**config.mk**
```make
export PLATFORM = ihp-sg13g2
export DESIGN_NAME = insertion_sort_ctrl_flat
export DESIGN_NICKNAME = d
export VERILOG_FILES = /design/src/rtl/insertion_sort_ctrl_pkg.sv /design/src/rtl/insertion_sort_ctrl_if.sv /design/src/rtl/insertion_sort_ctrl_mem_wr_hs.sv /design/src/rtl/insertion_sort_ctrl.sv /design/src/flat_wrapper.sv
export SDC_FILE = /design/constraint.sdc
export NUM_CORES = 1
export LEC_CHECK = 0
export ABC_AREA = 1
export BUFFER_PORTS_ARGS = -buffer_cell sg13g2_buf_2
export CORE_AREA = 24 24 87 90
export CTS_BUF_LIST = sg13g2_buf_4 sg13g2_buf_8
export DETAILED_ROUTE_END_ITERATION = 8
export DIE_AREA = 0 0 111 114
export SYNTH_ARGS = -nofsm -noshare
export SYNTH_HDL_FRONTEND = slang
export SYNTH_HIERARCHICAL = 1
export SYNTH_SLANG_ARGS = --single-unit
```
**constraint.sdc**
```tcl
create_clock -name clk -period 1.3 [get_ports clk]
set_input_delay 0.325 -clock clk [delete_from_list [all_inputs] [get_ports clk]]
set_output_delay 0.325 -clock clk [all_outputs]
set_load 0.05 [all_outputs]
```
**src/rtl/insertion_sort_ctrl_pkg.sv**
```systemverilog
// Shared types and encodings for the insertion-sort controller.
package sort_ctrl_pkg;

  localparam int unsigned STATE_W   = 4;
  localparam int unsigned RESP_OKAY = 0;

  typedef enum logic [STATE_W-1:0] {
    IDLE, INIT, CHK_I, RD_KEY_AR, RD_KEY_R, CHK_J, RD_CMP_AR, RD_CMP_R,
    CMP, WR_SHIFT, WR_SHIFT_B, WR_KEY, WR_KEY_B, DONE
  } state_e;

  // Register-input selects
  localparam logic SEL_ONE       = 1'b0;
  localparam logic SEL_I_PLUS_1  = 1'b1;
  localparam logic SEL_I_MINUS_1 = 1'b0;
  localparam logic SEL_J_MINUS_1 = 1'b1;

  // Memory address/data selects
  localparam logic SEL_I           = 1'b0;
  localparam logic SEL_J           = 1'b1;
  localparam logic WA_SEL_J        = 1'b0;
  localparam logic WA_SEL_J_PLUS_1 = 1'b1;
  localparam logic SEL_INS         = 1'b0;
  localparam logic SEL_CMP         = 1'b1;

  function automatic logic is_wr_req(state_e s);
    return (s == WR_SHIFT) || (s == WR_KEY);
  endfunction

endpackage

```
**src/rtl/insertion_sort_ctrl_if.sv**
```systemverilog
// Memory read/write channel handshakes between the controller and memory.
interface insertion_sort_ctrl_if #(
  parameter int unsigned RESP_WDTH = 1
) ();
  logic                 ar_valid;
  logic                 ar_ready;
  logic                 r_valid;
  logic                 r_ready;
  logic                 aw_valid;
  logic                 aw_ready;
  logic                 w_valid;
  logic                 w_ready;
  logic                 b_valid;
  logic                 b_ready;
  logic [RESP_WDTH-1:0] b_resp;

  modport master (
    output ar_valid, r_ready, aw_valid, w_valid, b_ready,
    input  ar_ready, r_valid, aw_ready, w_ready, b_valid, b_resp
  );

  modport slave (
    input  ar_valid, r_ready, aw_valid, w_valid, b_ready,
    output ar_ready, r_valid, aw_ready, w_ready, b_valid, b_resp
  );
endinterface

```
**src/rtl/insertion_sort_ctrl_mem_wr_hs.sv**
```systemverilog
// Write request tracker: aw and w are accepted independently; flags when both are done.
module mem_wr_hs (
  input  logic clk,
  input  logic rst_n,
  input  logic active,
  input  logic aw_ready,
  input  logic w_ready,
  output logic aw_valid_c,
  output logic w_valid_c,
  output logic wr_done_c
);

  logic aw_done_q, aw_done_d;
  logic w_done_q,  w_done_d;

  always_comb begin
    aw_valid_c = active & ~aw_done_q;
    w_valid_c  = active & ~w_done_q;
    // Complete in the cycle the last outstanding ready arrives
    wr_done_c  = active & (aw_done_q | aw_ready) & (w_done_q | w_ready);
    aw_done_d  = aw_done_q;
    w_done_d   = w_done_q;
    if (wr_done_c || !active) begin
      aw_done_d = 1'b0;
      w_done_d  = 1'b0;
    end else begin
      if (aw_valid_c && aw_ready) aw_done_d = 1'b1;
      if (w_valid_c && w_ready)   w_done_d  = 1'b1;
    end
  end

  always_ff @(posedge clk or negedge rst_n) begin
    if (!rst_n) begin
      aw_done_q <= 1'b0;
      w_done_q  <= 1'b0;
    end else begin
      aw_done_q <= aw_done_d;
      w_done_q  <= w_done_d;
    end
  end

endmodule

```
**src/rtl/insertion_sort_ctrl.sv**
```systemverilog
// Insertion-sort sequencer: drives datapath strobes/selects and one-at-a-time memory traffic.
module insertion_sort_ctrl
  import sort_ctrl_pkg::*;
#(
  parameter int unsigned RESP_WDTH = 1
) (
  input  logic clk,
  input  logic rst_n,
  input  logic start,
  output logic busy,
  output logic done,
  output logic err,
  input  logic elem2insert_gt_elem2compare,
  input  logic j_gte_0,
  input  logic i_lt_arr_size,
  output logic sl_1_incd_to_i,
  output logic ld_i,
  output logic clr_i,
  output logic sl_i_minus_1_decrd_to_j,
  output logic ld_j,
  output logic clr_j,
  output logic ld_elem2insert,
  output logic clr_elem2insert,
  output logic ld_elem2compare,
  output logic clr_elem2compare,
  output logic sl_i_j_to_arr_ra,
  output logic sl_j_j_plus_1_to_arr_wa,
  output logic sl_elem2insert_elem2compare_to_arr_w,
  insertion_sort_ctrl_if.master mem
);

  state_e state_q, state_d;
  logic   err_q, err_d;
  logic   wr_active, aw_valid_c, w_valid_c, wr_done_c, resp_bad;

  assign wr_active = is_wr_req(state_q);
  assign resp_bad  = (mem.b_resp != RESP_WDTH'(RESP_OKAY));

  mem_wr_hs u_wr_hs (
    .clk        (clk),
    .rst_n      (rst_n),
    .active     (wr_active),
    .aw_ready   (mem.aw_ready),
    .w_ready    (mem.w_ready),
    .aw_valid_c (aw_valid_c),
    .w_valid_c  (w_valid_c),
    .wr_done_c  (wr_done_c)
  );

  assign mem.aw_valid = aw_valid_c;
  assign mem.w_valid  = w_valid_c;
  assign err          = err_q;

  always_comb begin
    state_d                              = state_q;
    err_d                                = err_q;
    busy                                 = (state_q != IDLE);
    done                                 = (state_q == DONE);
    ld_i                                 = 1'b0;
    clr_i                                = 1'b0;
    ld_j                                 = 1'b0;
    clr_j                                = 1'b0;
    ld_elem2insert                       = 1'b0;
    clr_elem2insert                      = 1'b0;
    ld_elem2compare                      = 1'b0;
    clr_elem2compare                     = 1'b0;
    mem.ar_valid                         = 1'b0;
    mem.r_ready                          = 1'b0;
    mem.b_ready                          = 1'b0;
    // Selects depend on state alone so they never move mid-state
    sl_1_incd_to_i                       = (state_q == WR_KEY_B) ? SEL_I_PLUS_1 : SEL_ONE;
    sl_i_minus_1_decrd_to_j              = (state_q == WR_SHIFT_B) ? SEL_J_MINUS_1 : SEL_I_MINUS_1;
    sl_i_j_to_arr_ra                     = (state_q inside {RD_CMP_AR, RD_CMP_R}) ? SEL_J : SEL_I;
    sl_j_j_plus_1_to_arr_wa              = (state_q inside {WR_SHIFT, WR_SHIFT_B, WR_KEY, WR_KEY_B})
                                           ? WA_SEL_J_PLUS_1 : WA_SEL_J;
    sl_elem2insert_elem2compare_to_arr_w = (state_q inside {WR_SHIFT, WR_SHIFT_B}) ? SEL_CMP : SEL_INS;

    unique case (state_q)
      IDLE: if (start) begin
        state_d = INIT;
        err_d   = 1'b0;
      end
      INIT: begin
        clr_j            = 1'b1;
        clr_elem2insert  = 1'b1;
        clr_elem2compare = 1'b1;
        ld_i             = 1'b1;
        state_d          = CHK_I;
      end
      CHK_I:     state_d = i_lt_arr_size ? RD_KEY_AR : DONE;
      RD_KEY_AR: begin
        mem.ar_valid = 1'b1;
        if (mem.ar_ready) state_d = RD_KEY_R;
      end
      RD_KEY_R: begin
        mem.r_ready = 1'b1;
        if (mem.r_valid) begin
          ld_elem2insert = 1'b1;
          ld_j           = 1'b1;
          state_d        = CHK_J;
        end
      end
      CHK_J:     state_d = j_gte_0 ? RD_CMP_AR : WR_KEY;
      RD_CMP_AR: begin
        mem.ar_valid = 1'b1;
        if (mem.ar_ready) state_d = RD_CMP_R;
      end
      RD_CMP_R: begin
        mem.r_ready = 1'b1;
        if (mem.r_valid) begin
          ld_elem2compare = 1'b1;
          state_d         = CMP;
        end
      end
      CMP:       state_d = elem2insert_gt_elem2compare ? WR_KEY : WR_SHIFT;
      WR_SHIFT:  if (wr_done_c) state_d = WR_SHIFT_B;
      WR_KEY:    if (wr_done_c) state_d = WR_KEY_B;
      WR_SHIFT_B, WR_KEY_B: begin
        mem.b_ready = 1'b1;
        if (mem.b_valid) begin
          if (resp_bad) begin
            err_d   = 1'b1;
            state_d = DONE;
          end else if (state_q == WR_SHIFT_B) begin
            ld_j    = 1'b1;
            state_d = CHK_J;
          end else begin
            ld_i    = 1'b1;
            state_d = CHK_I;
          end
        end
      end
      DONE:      state_d = IDLE;
      default:   state_d = IDLE;
    endcase
  end

  always_ff @(posedge clk or negedge rst_n) begin
    if (!rst_n) begin
      state_q <= IDLE;
      err_q   <= 1'b0;
    end else begin
      state_q <= state_d;
      err_q   <= err_d;
    end
  end

endmodule

```
**src/flat_wrapper.sv**
```systemverilog
// flat-port wrapper written by rule: the top's interface ports become plain ports
module insertion_sort_ctrl_flat import sort_ctrl_pkg::*;
#(
  parameter int unsigned RESP_WDTH = 1
)
  (clk, rst_n, start, busy, done, err, elem2insert_gt_elem2compare, j_gte_0, i_lt_arr_size, sl_1_incd_to_i, ld_i, clr_i, sl_i_minus_1_decrd_to_j, ld_j, clr_j, ld_elem2insert, clr_elem2insert, ld_elem2compare, clr_elem2compare, sl_i_j_to_arr_ra, sl_j_j_plus_1_to_arr_wa, sl_elem2insert_elem2compare_to_arr_w, mem_ar_valid, mem_r_ready, mem_aw_valid, mem_w_valid, mem_b_ready, mem_ar_ready, mem_r_valid, mem_aw_ready, mem_w_ready, mem_b_valid, mem_b_resp);
  insertion_sort_ctrl_if #(.RESP_WDTH(RESP_WDTH)) mem_i ();
  input  logic clk;
  input  logic rst_n;
  input  logic start;
  output logic busy;
  output logic done;
  output logic err;
  input  logic elem2insert_gt_elem2compare;
  input  logic j_gte_0;
  input  logic i_lt_arr_size;
  output logic sl_1_incd_to_i;
  output logic ld_i;
  output logic clr_i;
  output logic sl_i_minus_1_decrd_to_j;
  output logic ld_j;
  output logic clr_j;
  output logic ld_elem2insert;
  output logic clr_elem2insert;
  output logic ld_elem2compare;
  output logic clr_elem2compare;
  output logic sl_i_j_to_arr_ra;
  output logic sl_j_j_plus_1_to_arr_wa;
  output logic sl_elem2insert_elem2compare_to_arr_w;
  output wire logic [$bits(mem_i.ar_valid)-1:0] mem_ar_valid;
  output wire logic [$bits(mem_i.r_ready)-1:0] mem_r_ready;
  output wire logic [$bits(mem_i.aw_valid)-1:0] mem_aw_valid;
  output wire logic [$bits(mem_i.w_valid)-1:0] mem_w_valid;
  output wire logic [$bits(mem_i.b_ready)-1:0] mem_b_ready;
  input wire logic [$bits(mem_i.ar_ready)-1:0] mem_ar_ready;
  input wire logic [$bits(mem_i.r_valid)-1:0] mem_r_valid;
  input wire logic [$bits(mem_i.aw_ready)-1:0] mem_aw_ready;
  input wire logic [$bits(mem_i.w_ready)-1:0] mem_w_ready;
  input wire logic [$bits(mem_i.b_valid)-1:0] mem_b_valid;
  input wire logic [$bits(mem_i.b_resp)-1:0] mem_b_resp;
  assign mem_ar_valid = mem_i.ar_valid;
  assign mem_r_ready = mem_i.r_ready;
  assign mem_aw_valid = mem_i.aw_valid;
  assign mem_w_valid = mem_i.w_valid;
  assign mem_b_ready = mem_i.b_ready;
  assign mem_i.ar_ready = mem_ar_ready;
  assign mem_i.r_valid = mem_r_valid;
  assign mem_i.aw_ready = mem_aw_ready;
  assign mem_i.w_ready = mem_w_ready;
  assign mem_i.b_valid = mem_b_valid;
  assign mem_i.b_resp = mem_b_resp;
  insertion_sort_ctrl #(.RESP_WDTH(RESP_WDTH)) u_core (.clk(clk), .rst_n(rst_n), .start(start), .busy(busy), .done(done), .err(err), .elem2insert_gt_elem2compare(elem2insert_gt_elem2compare), .j_gte_0(j_gte_0), .i_lt_arr_size(i_lt_arr_size), .sl_1_incd_to_i(sl_1_incd_to_i), .ld_i(ld_i), .clr_i(clr_i), .sl_i_minus_1_decrd_to_j(sl_i_minus_1_decrd_to_j), .ld_j(ld_j), .clr_j(clr_j), .ld_elem2insert(ld_elem2insert), .clr_elem2insert(clr_elem2insert), .ld_elem2compare(ld_elem2compare), .clr_elem2compare(clr_elem2compare), .sl_i_j_to_arr_ra(sl_i_j_to_arr_ra), .sl_j_j_plus_1_to_arr_wa(sl_j_j_plus_1_to_arr_wa), .sl_elem2insert_elem2compare_to_arr_w(sl_elem2insert_elem2compare_to_arr_w), .mem(mem_i));
endmodule
```
==> metrics, run 1 <==
status=finished, violations left; Cells after Synth=125; CP max FO=6; switching share of total power=49.70%; Worst Min Path Start=mem_aw_ready; number of diodes=0; share of power burned in registers=25.0%; pre-CTS WS=114.8 ps; Vias/cell=4.906; number of max-cap violations=0; Metal4 WL post-DR=32 um; Arr. time, crit path=990 ps; VDD IR-drop max=7.009 mV; total gr overflow=0; Core ar.=3803 um^2; Ys Warns=5; worst min path class=in2reg; wire length on Metal3=1.425 mm; Starting Density=34.64%; drt wl/cell=20.04 um; clock-pin slew on the worst setup and hold paths=30 ps; share of cells above drive strength 1=40.56%; FP Rows=16; Int Pwr=0.0009730 W; DRT Wirelength=3.608 mm; reg-to-reg endpoint=u_core/state_q[2]; count leader, synth=nand2_1; die width=111 um; Synth cell types=20; DIE HEIGHT=114 um; first-pass GRT wire length=5.198 mm; gpl congestion=0.5133; syn_area_per_cell=10.54 um^2; flop2flop setup slack=130 ps; PwrDens=1019 nW/um^2; synthesized area=1317 um^2; Area contributors post-synth=dfrbpq_1, nand2_1, inv_1; sequential fraction of the synthesis area=26.03%; Worst EP required=980 ps; IO Count=33; worst r2r src=u_core/state_q[2]; Die Area=12650 um^2; detailed placer's ending HPWL=2.823 mm; Final Setup Violations=1; Final Max Slew Viols=0; logic gate share of total power=68.0%; Crit Path Class=reg2out; Max Fclk=761.9 MHz; Net Sw Power=0.0009613 W; tap cells=0; initial antenna violation count=0; H-tree Lvls=1; most frequent cells after synthesis=nand2_1, inv_1, nor2_1, nor2_2, nand3_1; Final Cycle Share=101.0%; Final Skew=0.4737 ps; minimum clock period=1313 ps; Num CTS Buffers=3; Area Overhead vs Synth=44.08%; failing checks=negative setup slack; worst-margin pin slew=132.7 ps; Clk pwr share=6.9%; CTS tree=done; commonest register cell after synthesis=dfrbpq_1; worst hold path stage count=2; pins over their fanout limit=0; gr usage total=3.747%; DRT iter0 DRCs=81; crit end category=output port; Clock Latency Late Sink=160 ps; post-synth top area cell=dfrbpq_1; DRC Markers=0; # nets final=193; pin count of the biggest net entering global routing=9; Leak=129.5 nW; final hold viol count=0; Max-Slew Margin vs Limit=94.71%; via count=883; hold_ws=303.3 ps; clk sinks=7; deepest clock path buffer count=2; Final ANT Viol Nets=0; RSZ-0062 raised after global routing=true; Startpoint Class=flop; Yosys reg bits=7; CTS Hold Bufs=0; Hold Path End=u_core/u_wr_hs/w_done_q; Reg2Reg Depth=11; CTS root buf=buf_4; # fillers=247; vias in the first global route=819; area fraction of the dominant cell type after synthesis=26.03%; PnR worst setup slack=-12.52 ps; Post-Syn Nets=137; drt pass-1 iters=4; IO Port Bufs=31; Metal2 Wirelength=2.150 mm
==> layout make-up <==
class	instances	area, um^2	area share, %
Sequential cell	7	350.2	18.45
Inverter	25	165.1	8.700
Multi-Input combinational cell	89	812.9	42.83
Clock inverter	1	5.443	0.2868
Tie cell	1	7.258	0.3824
Clock buffer	3	43.55	2.294
Timing Repair Buffer	54	513.5	27.06
==> logic make-up after synthesis <==
| family | synth area share (%) |
|---|---|
| compound gates | 6.193 |
| xor+xnor | 1.102 |
| buf+inv | 13.09 |
| flops | 26.03 |
| other cells | 0.5510 |
| simple gates | 53.03 |
==> stage by stage <==
step,area (um^2),util (%),instances,total power [W],setup TNS [ps]
after CTS,1709,44.94,162,0.001762,0
after global placement,1622,42.65,155,0.001586,0
after global routing,1898,49.90,180,0.002088,-253.6
final,1898,49.90,180,0.001934,-12.52
after detailed placement,1622,42.65,155,0.001598,0
after floorplan,1348,-,125,0.001307,-9.519
==> layer usage <==
metal / vias to the layer above / track usage (%) / part of all wire, %
Metal1: 490 / - / -
Metal2: 379 / 10.07 / 60
Metal3: 14 / 5.541 / 39
Metal4: 0 / 0 / 0.89
Metal5: - / 0 / 0
==> worst max-delay path, stage by stage (launching register included) <==
cell and delay, ps:
dfrbpq_2 220, nand2_2 80, inv_2 40, nand2_2 70
inv_4 30, nand3_1 90, o21ai_1 130, buf_4 170
==> state kept, by name (all words and copies together), names as in the netlist <==
name / flops
u_core/u_wr_hs/w_done_q: 1
u_core/state_q: 4
u_core/err: 1
u_core/u_wr_hs/aw_done_q: 1
==> layout by cell type, fill, tap and decap left out, drive strengths merged <==
cell type,count
dfrbpq,7
nor2b,3
tielo,1
o21ai,3
nor2,18
nand3,8
buf,57
nor3,9
xnor2,1
nand2,39
a21oi,3
inv,26
nand2b,3
a22oi,2
==> power groups by stage <==
stage	Combinational [W]	Clock [W]	Sequential [W]
5_1_grt	0.00145	0.000150	0.000492
3_3_place_gp	0.00110	0	0.000488
2_1_floorplan	0.000817	0	0.000490
4_1_cts	0.00114	0.000137	0.000489
6_report	0.00132	0.000134	0.000484
3_5_place_dp	0.00111	0	0.000491
==> repair_timing <==
action / in CTS / in global routing
setup buffers: 3 / 18
pin swaps: 1 / 6
setup endpoints to repair: 3 / 16
resized for setup: 3 / 10
==> worst max path at each step <==
stage | start | to | slack (ps) | cells past startpoint
after floorplan | u_core/state_q[2] | ld_i | -9 | 6
after global placement | u_core/state_q[0] | ld_i | 150 | 6
after detailed placement | u_core/state_q[2] | u_core/state_q[2] | 110 | 10
after CTS | u_core/state_q[2] | ld_j | 2 | 6
after global routing | u_core/state_q[2] | ld_i | -90 | 7
final | u_core/state_q[3] | ld_i | -10 | 7
Power figures use the tool's default switching activity.
==> run 2: changes to the inputs <==
--- a/config.mk
+++ b/config.mk
@@ -7,10 +7,12 @@
 export LEC_CHECK = 0
 export ABC_AREA = 1
 export BUFFER_PORTS_ARGS = -buffer_cell sg13g2_buf_2
-export CORE_AREA = 24 24 87 90
+export CORE_AREA = 18 18 81 84
 export CTS_BUF_LIST = sg13g2_buf_4 sg13g2_buf_8
 export DETAILED_ROUTE_END_ITERATION = 8
-export DIE_AREA = 0 0 111 114
+export DIE_AREA = 0 0 99 102
+export PLACE_DENSITY_LB_ADDON = 0.12
+export REMOVE_ABC_BUFFERS = 1
 export SYNTH_ARGS = -nofsm -noshare
 export SYNTH_HDL_FRONTEND = slang
 export SYNTH_HIERARCHICAL = 1
==> metrics, run 2 (synthesis gave the netlist of run 1 again) <==
CTS Hold Bufs=0; detailed placer's ending HPWL=2.837 mm; CP max FO=5; via count=909; Final Cycle Share=98.29%; drt pass-1 iters=4; Vias/cell=4.995; gr usage total=4.839%; Final Max Slew Viols=0; DIE HEIGHT=102 um; Max Fclk=782.6 MHz; number of diodes=0; total gr overflow=0; pin count of the biggest net entering global routing=8; most frequent cells in the layout=nand2_1, buf_2, buf_1, inv_1; vias in the first global route=878; CTS root buf=buf_4; PwrDens=1008 nW/um^2; crit end category=output port; crit path from=u_core/state_q[1]; minimum clock period=1278 ps; IO Port Bufs=31; initial antenna violation count=0; Critical Path Max Stage Delay=210 ps; clock-pin slew on the worst setup and hold paths=30 ps; worst hold path stage count=2; PnR worst setup slack=22.28 ps; Num CTS Buffers=3; H-tree Lvls=1; DRT iter0 DRCs=61; clk sinks=7; Design Power=0.001941 W; Crit Path Class=reg2out; CP Cell Sequence=nor2_2 > nand2_2 > inv_2 > nand3_1 > o21ai_1 > buf_4; Starting Density=32.85%; deepest clock path buffer count=2; most common cell after layout, fill and taps aside=nand2_1; Final Skew=2.687 ps; die width=99 um; Leak=134.3 nW; CTS tree=done; pins over their fanout limit=0; DRT Wirelength=3.566 mm; share of cells above drive strength 1=42.31%; Core ar.=4010 um^2; IO Count=33; Final ANT Viol Nets=0; Worst EP required=980 ps; RSZ-0062 raised after global routing=true; critical path's slowest cell=dfrbpq_2; FP Rows=17; worst r2r src=u_core/state_q[2]; Max-Slew Margin vs Limit=93.40%; DRC Markers=0; status=complete, no violations; tap cells=0; VDD IR-drop max=17.12 mV; Reg2Reg Depth=10; max reg flops=4; gpl congestion=0.5278; Most flops, register=u_core/state_q; Die Area=10100 um^2; worst min path class=reg2reg; drt wl/cell=19.59 um; Startpoint Class=flop; Area Overhead vs Synth=46.14%; Clock Latency Late Sink=160 ps; final hold viol count=0; # nets final=195; setup TNS=0 ps; first-pass GRT wire length=5.443 mm; pre-CTS WS=55.32 ps; # fillers=292; Worst Min Path Start=u_core/err; worst-margin pin slew=165.4 ps; Final Setup Violations=0; number of max-cap violations=0; Arr. time, crit path=950 ps
==> run 2: routing by layer <==
layer | wire (um) | global-route usage, % | up-vias
Metal1 | - | - | 499
Metal2 | 2002 | 12.22 | 401
Metal3 | 1496 | 7.581 | 9
Metal4 | 67 | 0 | 0
Metal5 | 0 | 0 | -
==> run 2: path summary, 6_finish.rpt <==
kind                                     endpoint  slack (ps)
min in group asynchronous       u_core/state_q[2]         410
worst min register to register         u_core/err         290
max in group asynchronous       u_core/state_q[1]         860
worst min-delay path                   u_core/err         290
worst max register to register  u_core/state_q[1]          90
worst max-delay path                         ld_i          20
==> run 2: report_power, final <==
group / switching [W] / total [W] / internal [W]
combinational: 0.000863 / 0.00134 / 0.000474
clock: 0.0000492 / 0.000136 / 0.0000864
sequential: 0.0000533 / 0.000468 / 0.000415
==> run 2: timing repair <==
item,CTS,global route
endpoints found under the setup margin,8,10
setup buffers,5,14
pin swaps,2,5
resized for setup,14,13
==> run 2: stage by stage <==
stage / utilization [%] / hold WS (ps) / cell area, um^2 / instances
2_1_floorplan: - / 310.5 / 1295 / 122
3_3_place_gp: 40.41 / 282.0 / 1620 / 159
3_5_place_dp: 40.41 / 291.1 / 1620 / 159
4_1_cts: 43.98 / 297.0 / 1764 / 168
5_1_grt: 48.01 / 297.4 / 1925 / 182
6_report: 48.01 / 294.1 / 1925 / 182
==> run 2: final cells by class <==
class	count	area (um^2)	share of cell area, %
multi-input cells	89	823.7	42.79
repair buffers	56	538.9	27.99
flip-flops and latches	7	350.2	18.19
inverters	25	156.0	8.106
clock buffers	3	43.55	2.262
tie cells	1	7.258	0.3770
clock inverters	1	5.443	0.2828
==> run 2: critical path, delay by kind of cell, from the launching register on <==
| kind | cells | cell delay (ps) |
|---|---|---|
| simple gates | 3 | 280 |
| compound gates | 1 | 120 |
| flops | 1 | 210 |
| buf+inv | 2 | 190 |
